**config.mk**
```make
export PLATFORM = asap7
export DESIGN_NAME = frame_buffer_arbiter
export DESIGN_NICKNAME = d
export VERILOG_FILES = /design/src/rtl/frame_buffer_arbiter.sv
export SDC_FILE = /design/constraint.sdc
export NUM_CORES = 1
export LEC_CHECK = 0
export BUFFER_PORTS_ARGS = -buffer_cell BUFx2_ASAP7_75t_R
export CAP_MARGIN = 10
export CORE_MARGIN = 2
export CORE_UTILIZATION = 50
export CORNER = TC
export DETAILED_ROUTE_END_ITERATION = 10
export GPL_ROUTABILITY_DRIVEN = 1
export PLACE_DENSITY = 0.82
export RECOVER_POWER = 25
export SETUP_SLACK_MARGIN = 50.0
export SLEW_MARGIN = 5
export SYNTH_ARGS = -nofsm -noshare
export SYNTH_HDL_FRONTEND = slang
export SYNTH_SLANG_ARGS = --single-unit
export TNS_END_PERCENT = 5
```
**constraint.sdc**
```tcl
# times in ps, capacitances in fF
create_clock -name clk -period 458 [get_ports clk]
set_input_delay 91.6 -clock clk [delete_from_list [all_inputs] [get_ports clk]]
set_output_delay 91.6 -clock clk [all_outputs]
set_load 10 [all_outputs]
```
**src/rtl/frame_buffer_arbiter.sv**
```systemverilog
// frame_buffer_arbiter
// Owns the single-port frame-buffer RAM pins and shares them between the video
// read path (fixed latency, never stalled), a full-screen clear engine and the
// tracer write port. One RAM access per cycle, chosen combinationally and
// registered onto ram_*/grant for the following cycle.
`timescale 1ns/1ps
module frame_buffer_arbiter #(
   parameter int ADDR_WIDTH = 16,
   parameter int DATA_WIDTH = 3
) (
   input  logic                  clk,
   input  logic                  reset,
   input  logic                  vid_rd_en,
   input  logic [ADDR_WIDTH-1:0] vid_addr,
   output logic [DATA_WIDTH-1:0] vid_rd_data,
   output logic                  vid_rd_valid,
   input  logic                  wr_req,
   input  logic [ADDR_WIDTH-1:0] wr_addr,
   input  logic [DATA_WIDTH-1:0] wr_data,
   output logic                  wr_ack,
   input  logic                  clr_start,
   input  logic [DATA_WIDTH-1:0] clr_color,
   output logic                  clr_busy,
   output logic                  clr_done,
   output logic                  ram_we,
   output logic [ADDR_WIDTH-1:0] ram_addr,
   output logic [DATA_WIDTH-1:0] ram_din,
   input  logic [DATA_WIDTH-1:0] ram_dout,
   output logic [1:0]            grant
);

   typedef enum logic [1:0] {
      S_IDLE  = 2'd0,
      S_CLEAR = 2'd1,
      S_DONE  = 2'd2
   } clr_state_t;

   typedef enum logic [1:0] {
      GNT_IDLE = 2'd0,
      GNT_VID  = 2'd1,
      GNT_CLR  = 2'd2,
      GNT_WR   = 2'd3
   } grant_t;

   clr_state_t            state, state_nxt;
   logic [ADDR_WIDTH-1:0] cnt, cnt_nxt;
   logic [DATA_WIDTH-1:0] color, color_nxt;

   grant_t                owner;
   grant_t                grant_q;
   logic                  we_q;
   logic [ADDR_WIDTH-1:0] addr_q;
   logic [DATA_WIDTH-1:0] din_q;
   logic [1:0]            vid_pipe;

   // Busy/done decode straight from the state register so reset clears them at once.
   assign clr_busy = (state == S_CLEAR);
   assign clr_done = (state == S_DONE);

   // Fixed-priority arbitration: video > clear sweep > tracer write.
   // NOTE: every combinationally assigned signal gets a default first so no latch is inferred.
   always_comb begin
      owner  = GNT_IDLE;
      wr_ack = 1'b0;
      if (vid_rd_en) begin
         owner = GNT_VID;
      end else if (clr_busy) begin
         owner = GNT_CLR;
      end else if (wr_req && !reset) begin
         owner  = GNT_WR;
         wr_ack = 1'b1;
      end
   end

   // Clear engine next state: sweeps every address once, pausing on video cycles.
   always_comb begin
      state_nxt = state;
      cnt_nxt   = cnt;
      color_nxt = color;
      case (state)
         S_IDLE: begin
            if (clr_start) begin
               state_nxt = S_CLEAR;
               cnt_nxt   = '0;
               color_nxt = clr_color;
            end
         end
         S_CLEAR: begin
            if (!vid_rd_en) begin
               // Terminal detect on all-ones so the counter never wraps into a second write of 0.
               if (&cnt) state_nxt = S_DONE;
               else      cnt_nxt   = cnt + ADDR_WIDTH'(1);
            end
         end
         S_DONE:  state_nxt = S_IDLE;
         default: state_nxt = S_IDLE;
      endcase
   end

   // Clear engine state register.
   // NOTE: sequential state uses non-blocking assignments so all registers update from the same pre-edge values.
   always_ff @(posedge clk or posedge reset) begin
      if (reset) begin
         state <= S_IDLE;
         cnt   <= '0;
         color <= '0;
      end else begin
         state <= state_nxt;
         cnt   <= cnt_nxt;
         color <= color_nxt;
      end
   end

   // Register the winning request onto the RAM pins; no winner holds address and data.
   always_ff @(posedge clk or posedge reset) begin
      if (reset) begin
         we_q    <= 1'b0;
         addr_q  <= '0;
         din_q   <= '0;
         grant_q <= GNT_IDLE;
      end else begin
         grant_q <= owner;
         case (owner)
            GNT_VID: begin
               we_q   <= 1'b0;
               addr_q <= vid_addr;
            end
            GNT_CLR: begin
               we_q   <= 1'b1;
               addr_q <= cnt;
               din_q  <= color;
            end
            GNT_WR: begin
               we_q   <= 1'b1;
               addr_q <= wr_addr;
               din_q  <= wr_data;
            end
            default: we_q <= 1'b0;
         endcase
      end
   end

   // Read-valid pipeline: address on the pins in N+1, RAM output valid in N+2.
   always_ff @(posedge clk or posedge reset) begin
      if (reset) vid_pipe <= 2'b00;
      else       vid_pipe <= {vid_pipe[0], vid_rd_en};
   end

   assign vid_rd_valid = vid_pipe[1];
   assign vid_rd_data  = ram_dout;
   assign ram_we       = we_q;
   assign ram_addr     = addr_q;
   assign ram_din      = din_q;
   assign grant        = grant_q;

endmodule

```
==> results.sh, run 1 <==
export IMPL_status="finished, final reports clean"
export IMPL_max_slew_margin_rel_pct=37.0
export IMPL_root_buffer="BUFx2"
export IMPL_pre_cts_ws_ps=77.1
export IMPL_cts_tree="done"
export IMPL_wl_um=847
export IMPL_cp_required_ps=499
export IMPL_grt_max_degree=45
export IMPL_yosysTopAreaCell="DFFASRHQNx1"
export IMPL_antenna_left=0
export IMPL_diodes=0
export IMPL_async_reset_ff_share_pct=100
export IMPL_cp_max_fo=24
export IMPL_die_x_um=12.9
export IMPL_grt_overflow=0
export IMPL_cts_sinks=44
export IMPL_worst_pin_slew_ps=202
export IMPL_n_fill_cell=421
export IMPL_synth_area_leaders="DFFASRHQNx1, AO221x1, AOI22x1"
export IMPL_yosys_area_share_adder_pct=0
export IMPL_grt_pass1_vias=2604
export IMPL_clock_path_buffers=2
export IMPL_yosys_area_share_simple_pct=17.9
export IMPL_critical_path_max_stage_delay_ps=109
export IMPL_regArea_um2=16.7
export IMPL_p_per_area_nw_per_um2=6160
export IMPL_clk_latency_ps=57
export IMPL_yosysWarnings=1
export IMPL_nets=422
export IMPL_die_area_um2=166
export IMPL_start_util_pct=52.0
export IMPL_ys_seq_area_share_pct=42.2
export IMPL_fp_row_count=32
export IMPL_synth_area_um2=39.5
export IMPL_maxCapViolCount=0
export IMPL_start_kind="register"
export IMPL_timing_final_ws_setup_ps=70.0
export IMPL_port_buffers=68
export IMPL_end_kind="register"
export IMPL_hold_buffers=0
export IMPL_drcViolationCount=0
export IMPL_ctsResizeCount=0
export IMPL_m2_length_um=308
export IMPL_route_m3_wl_um=385
export IMPL_dr_first_iter_drc_count=111
export IMPL_r2r_slack_ps=70
export IMPL_die_h_um=12.9
export IMPL_fmax_mhz=2580
export IMPL_synth_xor_area_share_pct=0
export IMPL_finalCritPeriodShare_pct=84.7
export IMPL_io_pins=75
export IMPL_synth_flop_cell="DFFASRHQNx1"
export IMPL_post_synth_num_cell_types=31
export IMPL_drive_gt1_share_pct=31.3
export IMPL_htree_levels=2
export IMPL_multi_input_area_um2=18.0
export IMPL_synth_seq_cells=44
export IMPL_gp_congestion=0.551
export IMPL_dr_pass1_iters=4
export IMPL_m4WireLength_um=100
export IMPL_peakVddDrop_v=0.00169
export IMPL_vias_per_cell=6.76
export IMPL_clkTransAtPathRegs_ps=41
export IMPL_synth_top_cells_by_count="INVx1, DFFASRHQNx1, NAND2x1"
export IMPL_finalHoldViolCount=0
export IMPL_avgSynthCellArea_um2=0.142
export IMPL_setup_viol_count_final=0
export IMPL_gr_usage_all_layers_pct=6.08
export IMPL_skew_ps=6.23
export IMPL_finalSetupTns_ps=0
export IMPL_synth_comb_area_leader="compound AO/OA/AOI/OAI gates"
export IMPL_power_uw=290
export IMPL_post_dp_hpwl_um=643
export IMPL_fin_crit_ps=388
export IMPL_crit_slowest_cell="OR5x2"
export IMPL_synthToLayoutAreaGrowth_pct=19.2
export IMPL_synth_top_area_share_pct=42.2
export IMPL_slew_viol_final=0
export IMPL_rsz0062_at_grt="no"
export IMPL_detail_route_wl_per_cell_um=1.92
export IMPL_cts_buffers=5
export IMPL_vias=2979
export IMPL_grt_pass1_wl_mm=1.33
export IMPL_coreArea_um2=76.0
export IMPL_synth_compound_area_share_pct=27.5
export IMPL_path_class="register to register"
export IMPL_path_cells="OR5x1 -> OR5x2 -> OAI21x1 -> AO211x2"
export IMPL_synthCells=278
export IMPL_p_leak_nw=30.4
export IMPL_yosysMostFrequentCell="INVx1"
export IMPL_hp_class="register to register"
export IMPL_critical_path_arrival_ps=429
==> per-layer routing <==
metal  track usage [%]  share of wire [%]
M2                14.1                 36
M5                2.45                6.1
M7                   0                  0
M4                1.72                 12
M6                   0                  0
M3                11.5                 45
==> final timing paths <==
| path | start | endpoint | depth (start not counted) |
|---|---|---|---|
| setup reg to reg | cnt[2]$_DFFE_PP0P_ | cnt[13]$_DFFE_PP0P_ | 4 |
| hold / removal | vid_pipe[0]$_DFF_PP0_ | vid_pipe[1]$_DFF_PP0_ | 1 |
| hold reg to reg | vid_pipe[0]$_DFF_PP0_ | vid_pipe[1]$_DFF_PP0_ | 1 |
| min in group asynchronous | reset | state[1]$_DFFE_PP0P_ | 3 |
| max in group asynchronous | reset | grant[0]$_DFF_PP0_ | 3 |
| setup / recovery | cnt[2]$_DFFE_PP0P_ | cnt[13]$_DFFE_PP0P_ | 4 |
==> worst max-delay path, delay by kind of cell (launching register included) <==
family / cells / cell delay (ps)
AND/OR/NAND/NOR: 2 / 191
AO/OA/AOI/OAI: 2 / 87
flip-flops: 1 / 89
==> sequential cells by signal (all words and copies together) (netlist names) <==
register  count
ram_din       3
state         2
color         3
vid_pipe      2
ram_addr     16
grant         2
cnt          16
==> logic make-up (layout without fill, tap and decap cells) <==
| group | count (synthesis) | in the layout |
|---|---|---|
| buffers and inverters | 83 | 139 |
| AOI/OAI and AO/OA | 77 | 77 |
| and+or+nand+nor | 73 | 73 |
| DFF | 44 | 44 |
| other | 1 | 44 |
==> where the power goes <==
group	switching [mW]	internal, mW	leakage (nW)
logic	0.0614	0.0366	21.9
registers	0.0196	0.114	7.75
clock network	0.0370	0.0216	0.750
==> cells in the final DEF, fill, tap and decap left out, types with 2 or more instances in the layout <==
cell	count
NAND2x1	27
OR3x1	10
OAI21x1	5
AOI22x1	18
OA21x2	5
OA221x2	4
NOR3x1	6
OA211x2	10
OR4x2	2
AND3x1	3
BUFx3	5
AO221x1	18
OA22x2	2
OR2x2	4
NOR2x1	8
OAI22x1	7
DFFASRHQNx1	44
OR5x2	2
AO211x2	2
AO21x1	3
INVx1	57
TIEHIx1	44
AND2x2	4
OR4x1	6
BUFx2	75
==> repair_timing <==
item / in CTS / in global routing
endpoints found under the setup margin: 2 / 0
endpoints found under the hold margin: 0 / 0
setup buffers: 1 / 0
==> per-stage QoR <==
| step | hold WS, ps | utilization [%] | std cells | instance area [µm²] |
|---|---|---|---|---|
| finish | 40.5 | 61.9 | 441 | 47.1 |
| global route | 44.2 | 61.9 | 441 | 47.1 |
| CTS | 41.6 | 62.0 | 441 | 47.1 |
| detailed placement | 48.0 | 60.9 | 432 | 46.3 |
| global placement | 47.3 | 60.9 | 432 | 46.3 |
| floorplan | 46.6 | - | 321 | 41.4 |
==> area by class of cell <==
cell class / instances / share of cell area, %
Multi-Input combinational cell: 150 / 38.1
Sequential cell: 44 / 35.4
Timing Repair Buffer: 74 / 11.6
Inverter: 57 / 5.29
Tie cell: 44 / 4.09
Tap cell: 64 / 3.96
Clock buffer: 7 / 1.30
Clock inverter: 1 / 0.186
Power figures use the tool's default switching activity.
==> run 2: changes to the inputs <==
Settings changed: ABC_AREA set to 1, PLACE_DENSITY 0.82 to 0.81.
Clock period 458 ps to 405 ps, I/O delays scaled along.
==> run 2 against run 1 <==
  * Combinational power up 130%
  * Utilization rose by 0.060 points
  * Sequential share of layout area decreased by 4.2 points
  * First-iteration DRC count fell by 4.5%
  * Critical path depth unchanged
  * Clock-buffer cell count is 1 higher
  * Synthesized cell count up 29%
  * Clock skew decreased by 0.49 ps
  * Die area up 9.3%
  * Power rose by 63%
  * Design area up 14%
  * Flip-flop and latch count is the same
  * Critical path type is now register to output port
  * Critical endpoint is now clr_busy
  * Largest power group is now combinational logic
==> results.sh, run 2 <==
export IMPL_internal_power_uw=246
export IMPL_synth_top_area_share_pct=37.1
export IMPL_status="finished, final reports clean"
export IMPL_root_buffer="BUFx2"
export IMPL_instances_no_fill=533
export IMPL_htree_levels=2
export IMPL_fmax_mhz=2960
export IMPL_power_switching_uw=228
export IMPL_grt_overflow=0
export IMPL_synth_area_um2=44.9
export IMPL_dp_cells=524
export IMPL_drive_gt1_share_pct=27.3
export IMPL_hp_class="input pin to register"
export IMPL_final_core_util_pct=62.0
export IMPL_grt_pass1_wl_mm=1.43
export IMPL_setup_viol_count_final=0
export IMPL_synth_flop_cell="DFFASRHQNx1"
export IMPL_finalSetupTns_ps=0
export IMPL_port_buffers=68
export IMPL_power_frac_seq_pct=38.8
export IMPL_gp_congestion=0.549
export IMPL_multi_input_area_um2=23.9
export IMPL_start_kind="register"
export IMPL_synth_seq_cells=44
export IMPL_io_pins=75
export IMPL_yosysWarnings=1
export IMPL_peakVddDrop_v=0.00283
export IMPL_cts_buffers=5
export IMPL_cp_max_fo=10
export IMPL_hold_buffers=0
export IMPL_cts_tree="done"
export IMPL_detail_route_wl_per_cell_um=1.64
export IMPL_grt_pass1_vias=3037
export IMPL_synth_area_leaders="DFFASRHQNx1, NOR2x1, OAI21x1"
export IMPL_yosysMostFrequentCell="NOR2x1"
export IMPL_synthToLayoutAreaGrowth_pct=19.1
export IMPL_n_fill_cell=475
export IMPL_r2r_start="cnt[0]$_DFFE_PP0P_"
export IMPL_die_x_um=13.5
export IMPL_dr_pass1_iters=4
export IMPL_path_class="register to output port"
export IMPL_skew_ps=5.74
export IMPL_dr_first_iter_drc_count=106
export IMPL_maxCapViolCount=0
export IMPL_drcViolationCount=0
export IMPL_grt_max_degree=45
export IMPL_gr_usage_all_layers_pct=6.03
export IMPL_avgSynthCellArea_um2=0.125
export IMPL_end_kind="output port"
export IMPL_cts_sinks=44
export IMPL_regArea_um2=16.7
export IMPL_coreArea_um2=86.3
export IMPL_combPwrFrac_pct=47.3
export IMPL_slew_viol_final=0
export IMPL_worst_pin_slew_ps=203
export IMPL_post_synth_num_cell_types=21
export IMPL_ys_seq_area_share_pct=37.1
export IMPL_fp_row_count=34
export IMPL_async_reset_ff_share_pct=100
export IMPL_dpl_cell_area_um2=52.7
export IMPL_cp_required_ps=324
export IMPL_wl_um=875
export IMPL_post_dp_hpwl_um=707
export IMPL_clk_latency_ps=56
export IMPL_die_h_um=13.5
export IMPL_synthCells=359
export IMPL_hold_start="vid_rd_en"
export IMPL_synth_top_cells_by_count="NOR2x1, INVx1, NAND2x1"
export IMPL_final_area_um2=53.5
export IMPL_pwr_share_clk_pct=13.9
export IMPL_max_slew_margin_rel_pct=36.5
export IMPL_die_area_um2=182
export IMPL_nets=510
export IMPL_start_util_pct=52.1
export IMPL_switching_share_pct=48.1
export IMPL_finalCritPeriodShare_pct=83.3
export IMPL_p_leak_nw=37.6
export IMPL_yosysTopAreaCell="DFFASRHQNx1"
export IMPL_cp_startpoint="state[1]$_DFFE_PP0P_"
export IMPL_vias_per_cell=5.85
export IMPL_final_cell_mix="BUFx2, NOR2x1, INVx1"
export IMPL_critical_path_arrival_ps=256
export IMPL_clock_path_buffers=2
export IMPL_antenna_left=0
export IMPL_clkTransAtPathRegs_ps=37
export IMPL_finalHoldViolCount=0
export IMPL_final_common_cell="BUFx2"
export IMPL_diodes=0
export IMPL_p_per_area_nw_per_um2=8860
export IMPL_rsz0062_at_grt="no"
export IMPL_fin_crit_ps=337
export IMPL_vias=3117
[run 2: worst max-delay path: stages (launching register included)]
cell         delay [ps]
DFFASRHQNx1          72
INVx1                25
NOR2x2               20
BUFx3                36
BUFx2                44
[run 2: cell families after synthesis]
logic type | Yosys count | share of synthesized area, %
other | 1 | 0.0974
AOI/OAI and AO/OA | 80 | 20.4
and+or+nand+nor | 157 | 32.8
DFF | 44 | 37.1
buffers and inverters | 77 | 9.55
[run 2: metal layers]
metal	track usage, %	routed length [µm]
M3	11.2	402
M5	3.49	82
M2	13.6	328
M7	0	0
M4	1.46	61
M6	0.0338	0
[run 2: final cells by class]
cell class              count  area share, %
flip-flops and latches     44           31.2
well taps                  68           3.71
inverters                  55           4.55
tie cells                  44           3.60
repair buffers             77           11.0
clock buffers               8           1.28
multi-input cells         237           44.7
[run 2: metrics by stage]
step,hold slack (ps),power (mW),worst slack [ps]
after floorplan,46.6,0.380,110
after global placement,46.8,0.411,99.5
after detailed placement,48.9,0.413,94.3
after CTS,26.8,0.476,54.3
after global routing,22.7,0.492,53.8
final,28.4,0.474,67.6
[run 2: timing repair]
| action | 4_1_cts | 5_1_grt |
|---|---|---|
| endpoints found under the hold margin | 0 | 0 |
| setup buffers | 0 | 1 |
| resized for setup | 0 | 1 |
| endpoints found under the setup margin | 0 | 1 |
[run 2: power groups by stage]
stage / Clock, mW / Sequential (mW) / Combinational [mW]
finish: 0.0657 / 0.184 / 0.224
global route: 0.0706 / 0.186 / 0.235
CTS: 0.0663 / 0.184 / 0.226
detailed placement: 0 / 0.188 / 0.225
global placement: 0 / 0.188 / 0.223
floorplan: 0 / 0.176 / 0.204
[run 2: worst paths after layout]
path	endpoint	slack, ps	depth (start not counted)
worst min register to register	vid_pipe[1]$_DFF_PP0_	46	1
worst max-delay path	clr_busy	68	4
max in group asynchronous	cnt[12]$_DFFE_PP0P_	272	3
worst min-delay path	vid_pipe[0]$_DFF_PP0_	28	1
min in group asynchronous	color[2]$_DFFE_PP0P_	80	3
worst max register to register	cnt[1]$_DFFE_PP0P_	88	7
==> run 3: changes to the inputs <==
Settings changed: PLACE_DENSITY 0.81 to 0.84.
Clock period 405 ps to 298 ps, I/O delays scaled along.
==> run 3 against run 2 <==
  * Clock-buffer cell count shrank 2
  * Setup slack lost 62 ps
  * Via count grew 6.4%
  * Global-route usage is essentially flat
  * Register-to-register slack lost 69 ps
  * Final cell count grew 6.4%
  * Design area grew 7.7%
  * First-iteration DRC count shrank 36%
  * Combinational power grew 64%
  * Flip-flop and latch count is the same
  * Sequential power grew 25%
  * Utilization grew 4.8 points
  * Critical path type unchanged
==> results.sh, run 3 (synthesis results as in run 2) <==
export IMPL_start_util_pct=52.1
export IMPL_worst_path_buf_inv=3
export IMPL_end_kind="output port"
export IMPL_fin_crit_ps=293
export IMPL_r2r_start="cnt[2]$_DFFE_PP0P_"
export IMPL_final_core_util_pct=66.8
export IMPL_final_common_cell="BUFx2"
export IMPL_pre_cts_ws_ps=8.73
export IMPL_start_kind="register"
export IMPL_coreArea_um2=86.3
export IMPL_holdPathStages=3
export IMPL_cp_required_ps=238
export IMPL_path_class="register to output port"
export IMPL_post_dp_hpwl_um=728
export IMPL_clock_path_buffers=2
export IMPL_drive_gt1_share_pct=33.7
export IMPL_synthToLayoutAreaGrowth_pct=28.2
export IMPL_rsz0062_at_grt="yes"
export IMPL_finalHoldViolCount=0
export IMPL_drcViolationCount=0
export IMPL_grt_max_degree=45
export IMPL_root_buffer="BUFx2"
export IMPL_die_area_um2=182
export IMPL_hp_class="input pin to register"
export IMPL_peakVddDrop_v=0.00434
export IMPL_worst_r2r_cell_count=7
export IMPL_port_buffers=68
export IMPL_finalCritPeriodShare_pct=98.2
export IMPL_gr_usage_all_layers_pct=6.04
export IMPL_grt_overflow=0
export IMPL_holdWs_ps=11.5
export IMPL_cts_sinks=44
export IMPL_grt_pass1_vias=3116
export IMPL_grt_pass1_wl_mm=1.46
export IMPL_nets=544
export IMPL_setup_viol_count_final=0
export IMPL_cp_max_fo=4
export IMPL_diodes=0
export IMPL_dr_pass1_iters=4
export IMPL_max_slew_margin_rel_pct=40.2
export IMPL_detail_route_wl_per_cell_um=1.62
export IMPL_slew_viol_final=0
export IMPL_crit_slowest_cell="DFFASRHQNx1"
export IMPL_io_pins=75
export IMPL_maxCapViolCount=0
export IMPL_dr_first_iter_drc_count=68
export IMPL_power_uw=692
export IMPL_hold_start="wr_data[1]"
export IMPL_timing_rr_end="cnt[7]$_DFFE_PP0P_"
export IMPL_p_leak_nw=45.9
export IMPL_cp_top_family="flip-flops"
export IMPL_fp_row_count=34
export IMPL_dp_cells=542
export IMPL_finalSetupTns_ps=0
export IMPL_p_per_area_nw_per_um2=12000
export IMPL_instances_no_fill=567
export IMPL_antenna_left=0
export IMPL_fmax_mhz=3420
export IMPL_dpl_cell_area_um2=54.5
export IMPL_critical_path_arrival_ps=233
export IMPL_die_h_um=13.5
export IMPL_r2r_slack_ps=19
export IMPL_path_cells="INVx2 -> NOR2x2 -> INVx2 -> NAND2x2 -> NOR2x1 -> BUFx6f"
export IMPL_timing_final_ws_setup_ps=5.34
export IMPL_final_cell_mix="BUFx2, NOR2x1, INVx1"
export IMPL_vias=3317
export IMPL_critical_path_max_stage_delay_ps=72
export IMPL_cts_tree="done"
export IMPL_crit_top_cell="INVx2"
export IMPL_htree_levels=2
export IMPL_clkTransAtPathRegs_ps=43
export IMPL_cts_buffers=5
export IMPL_clk_latency_ps=57
export IMPL_status="finished, final reports clean"
export IMPL_vias_per_cell=5.85
export IMPL_final_area_um2=57.6
export IMPL_wl_um=921
export IMPL_gp_congestion=0.551
export IMPL_die_x_um=13.5
export IMPL_min_to="ram_din[1]$_DFFE_PP0P_"
export IMPL_worst_pin_slew_ps=191
export IMPL_skew_ps=5.82
## run 3: changes by cell type in the layout (fill, tap and decap cells not counted), moves of 2 or more
cell | previous run | this run
BUFx2 | 75 | 69
BUFx3 | 7 | 37
BUFx6f | 2 | 8
INVx1 | 53 | 50
INVx2 | 2 | 4
NAND2x1 | 47 | 44
NAND2x2 | 13 | 16
## run 3: metal layers
metal	global-route usage [%]	wire, µm
M2	13.5	319
M3	12.0	455
M4	1.42	90
M5	2.55	56
M6	0	0
M7	0	0
## run 3: worst max path at each step
| stage | from | endpoint | slack (ps) | cells after the start |
|---|---|---|---|---|
| after floorplan | cnt[0]$_DFFE_PP0P_ | cnt[4]$_DFFE_PP0P_ | 11 | 8 |
| after global placement | state[1]$_DFFE_PP0P_ | ram_din[0]$_DFFE_PP0P_ | 15 | 8 |
| after detailed placement | state[1]$_DFFE_PP0P_ | ram_din[0]$_DFFE_PP0P_ | 9 | 8 |
| after CTS | state[1]$_DFFE_PP0P_ | wr_ack | 4 | 6 |
| after global routing | state[1]$_DFFE_PP0P_ | wr_ack | -4 | 6 |
| final | state[1]$_DFFE_PP0P_ | wr_ack | 5 | 6 |
## run 3: area by class of cell
cell class / instances / area (µm²)
sequential: 44 / 16.7
multi-input combinational: 237 / 24.1
tie: 44 / 1.92
clock buffer: 6 / 0.569
clock inverter: 2 / 0.160
tap: 68 / 1.98
fill: 441 / 28.7
inverter: 55 / 2.57
timing repair buffer: 111 / 9.56
## run 3: where the power goes
part	switching (mW)	internal [mW]
Combinational	0.238	0.129
Clock	0.0602	0.0343
Sequential	0.0289	0.202
## run 3: worst reg2reg max path: cells and delay by family (launching register included)
kind	cells	stage delay, ps
AO/OA/AOI/OAI	2	45
buffers and inverters	1	37
flip-flops	1	77
AND/OR/NAND/NOR	4	100
## run 3: what timing repair did
action	CTS	global route
setup buffers	4	12
gates cloned	0	0
resized for setup	9	21
endpoints found under the setup margin	39	43
endpoints found under the hold margin	0	1
pin swaps	2	30
hold buffers	0	1
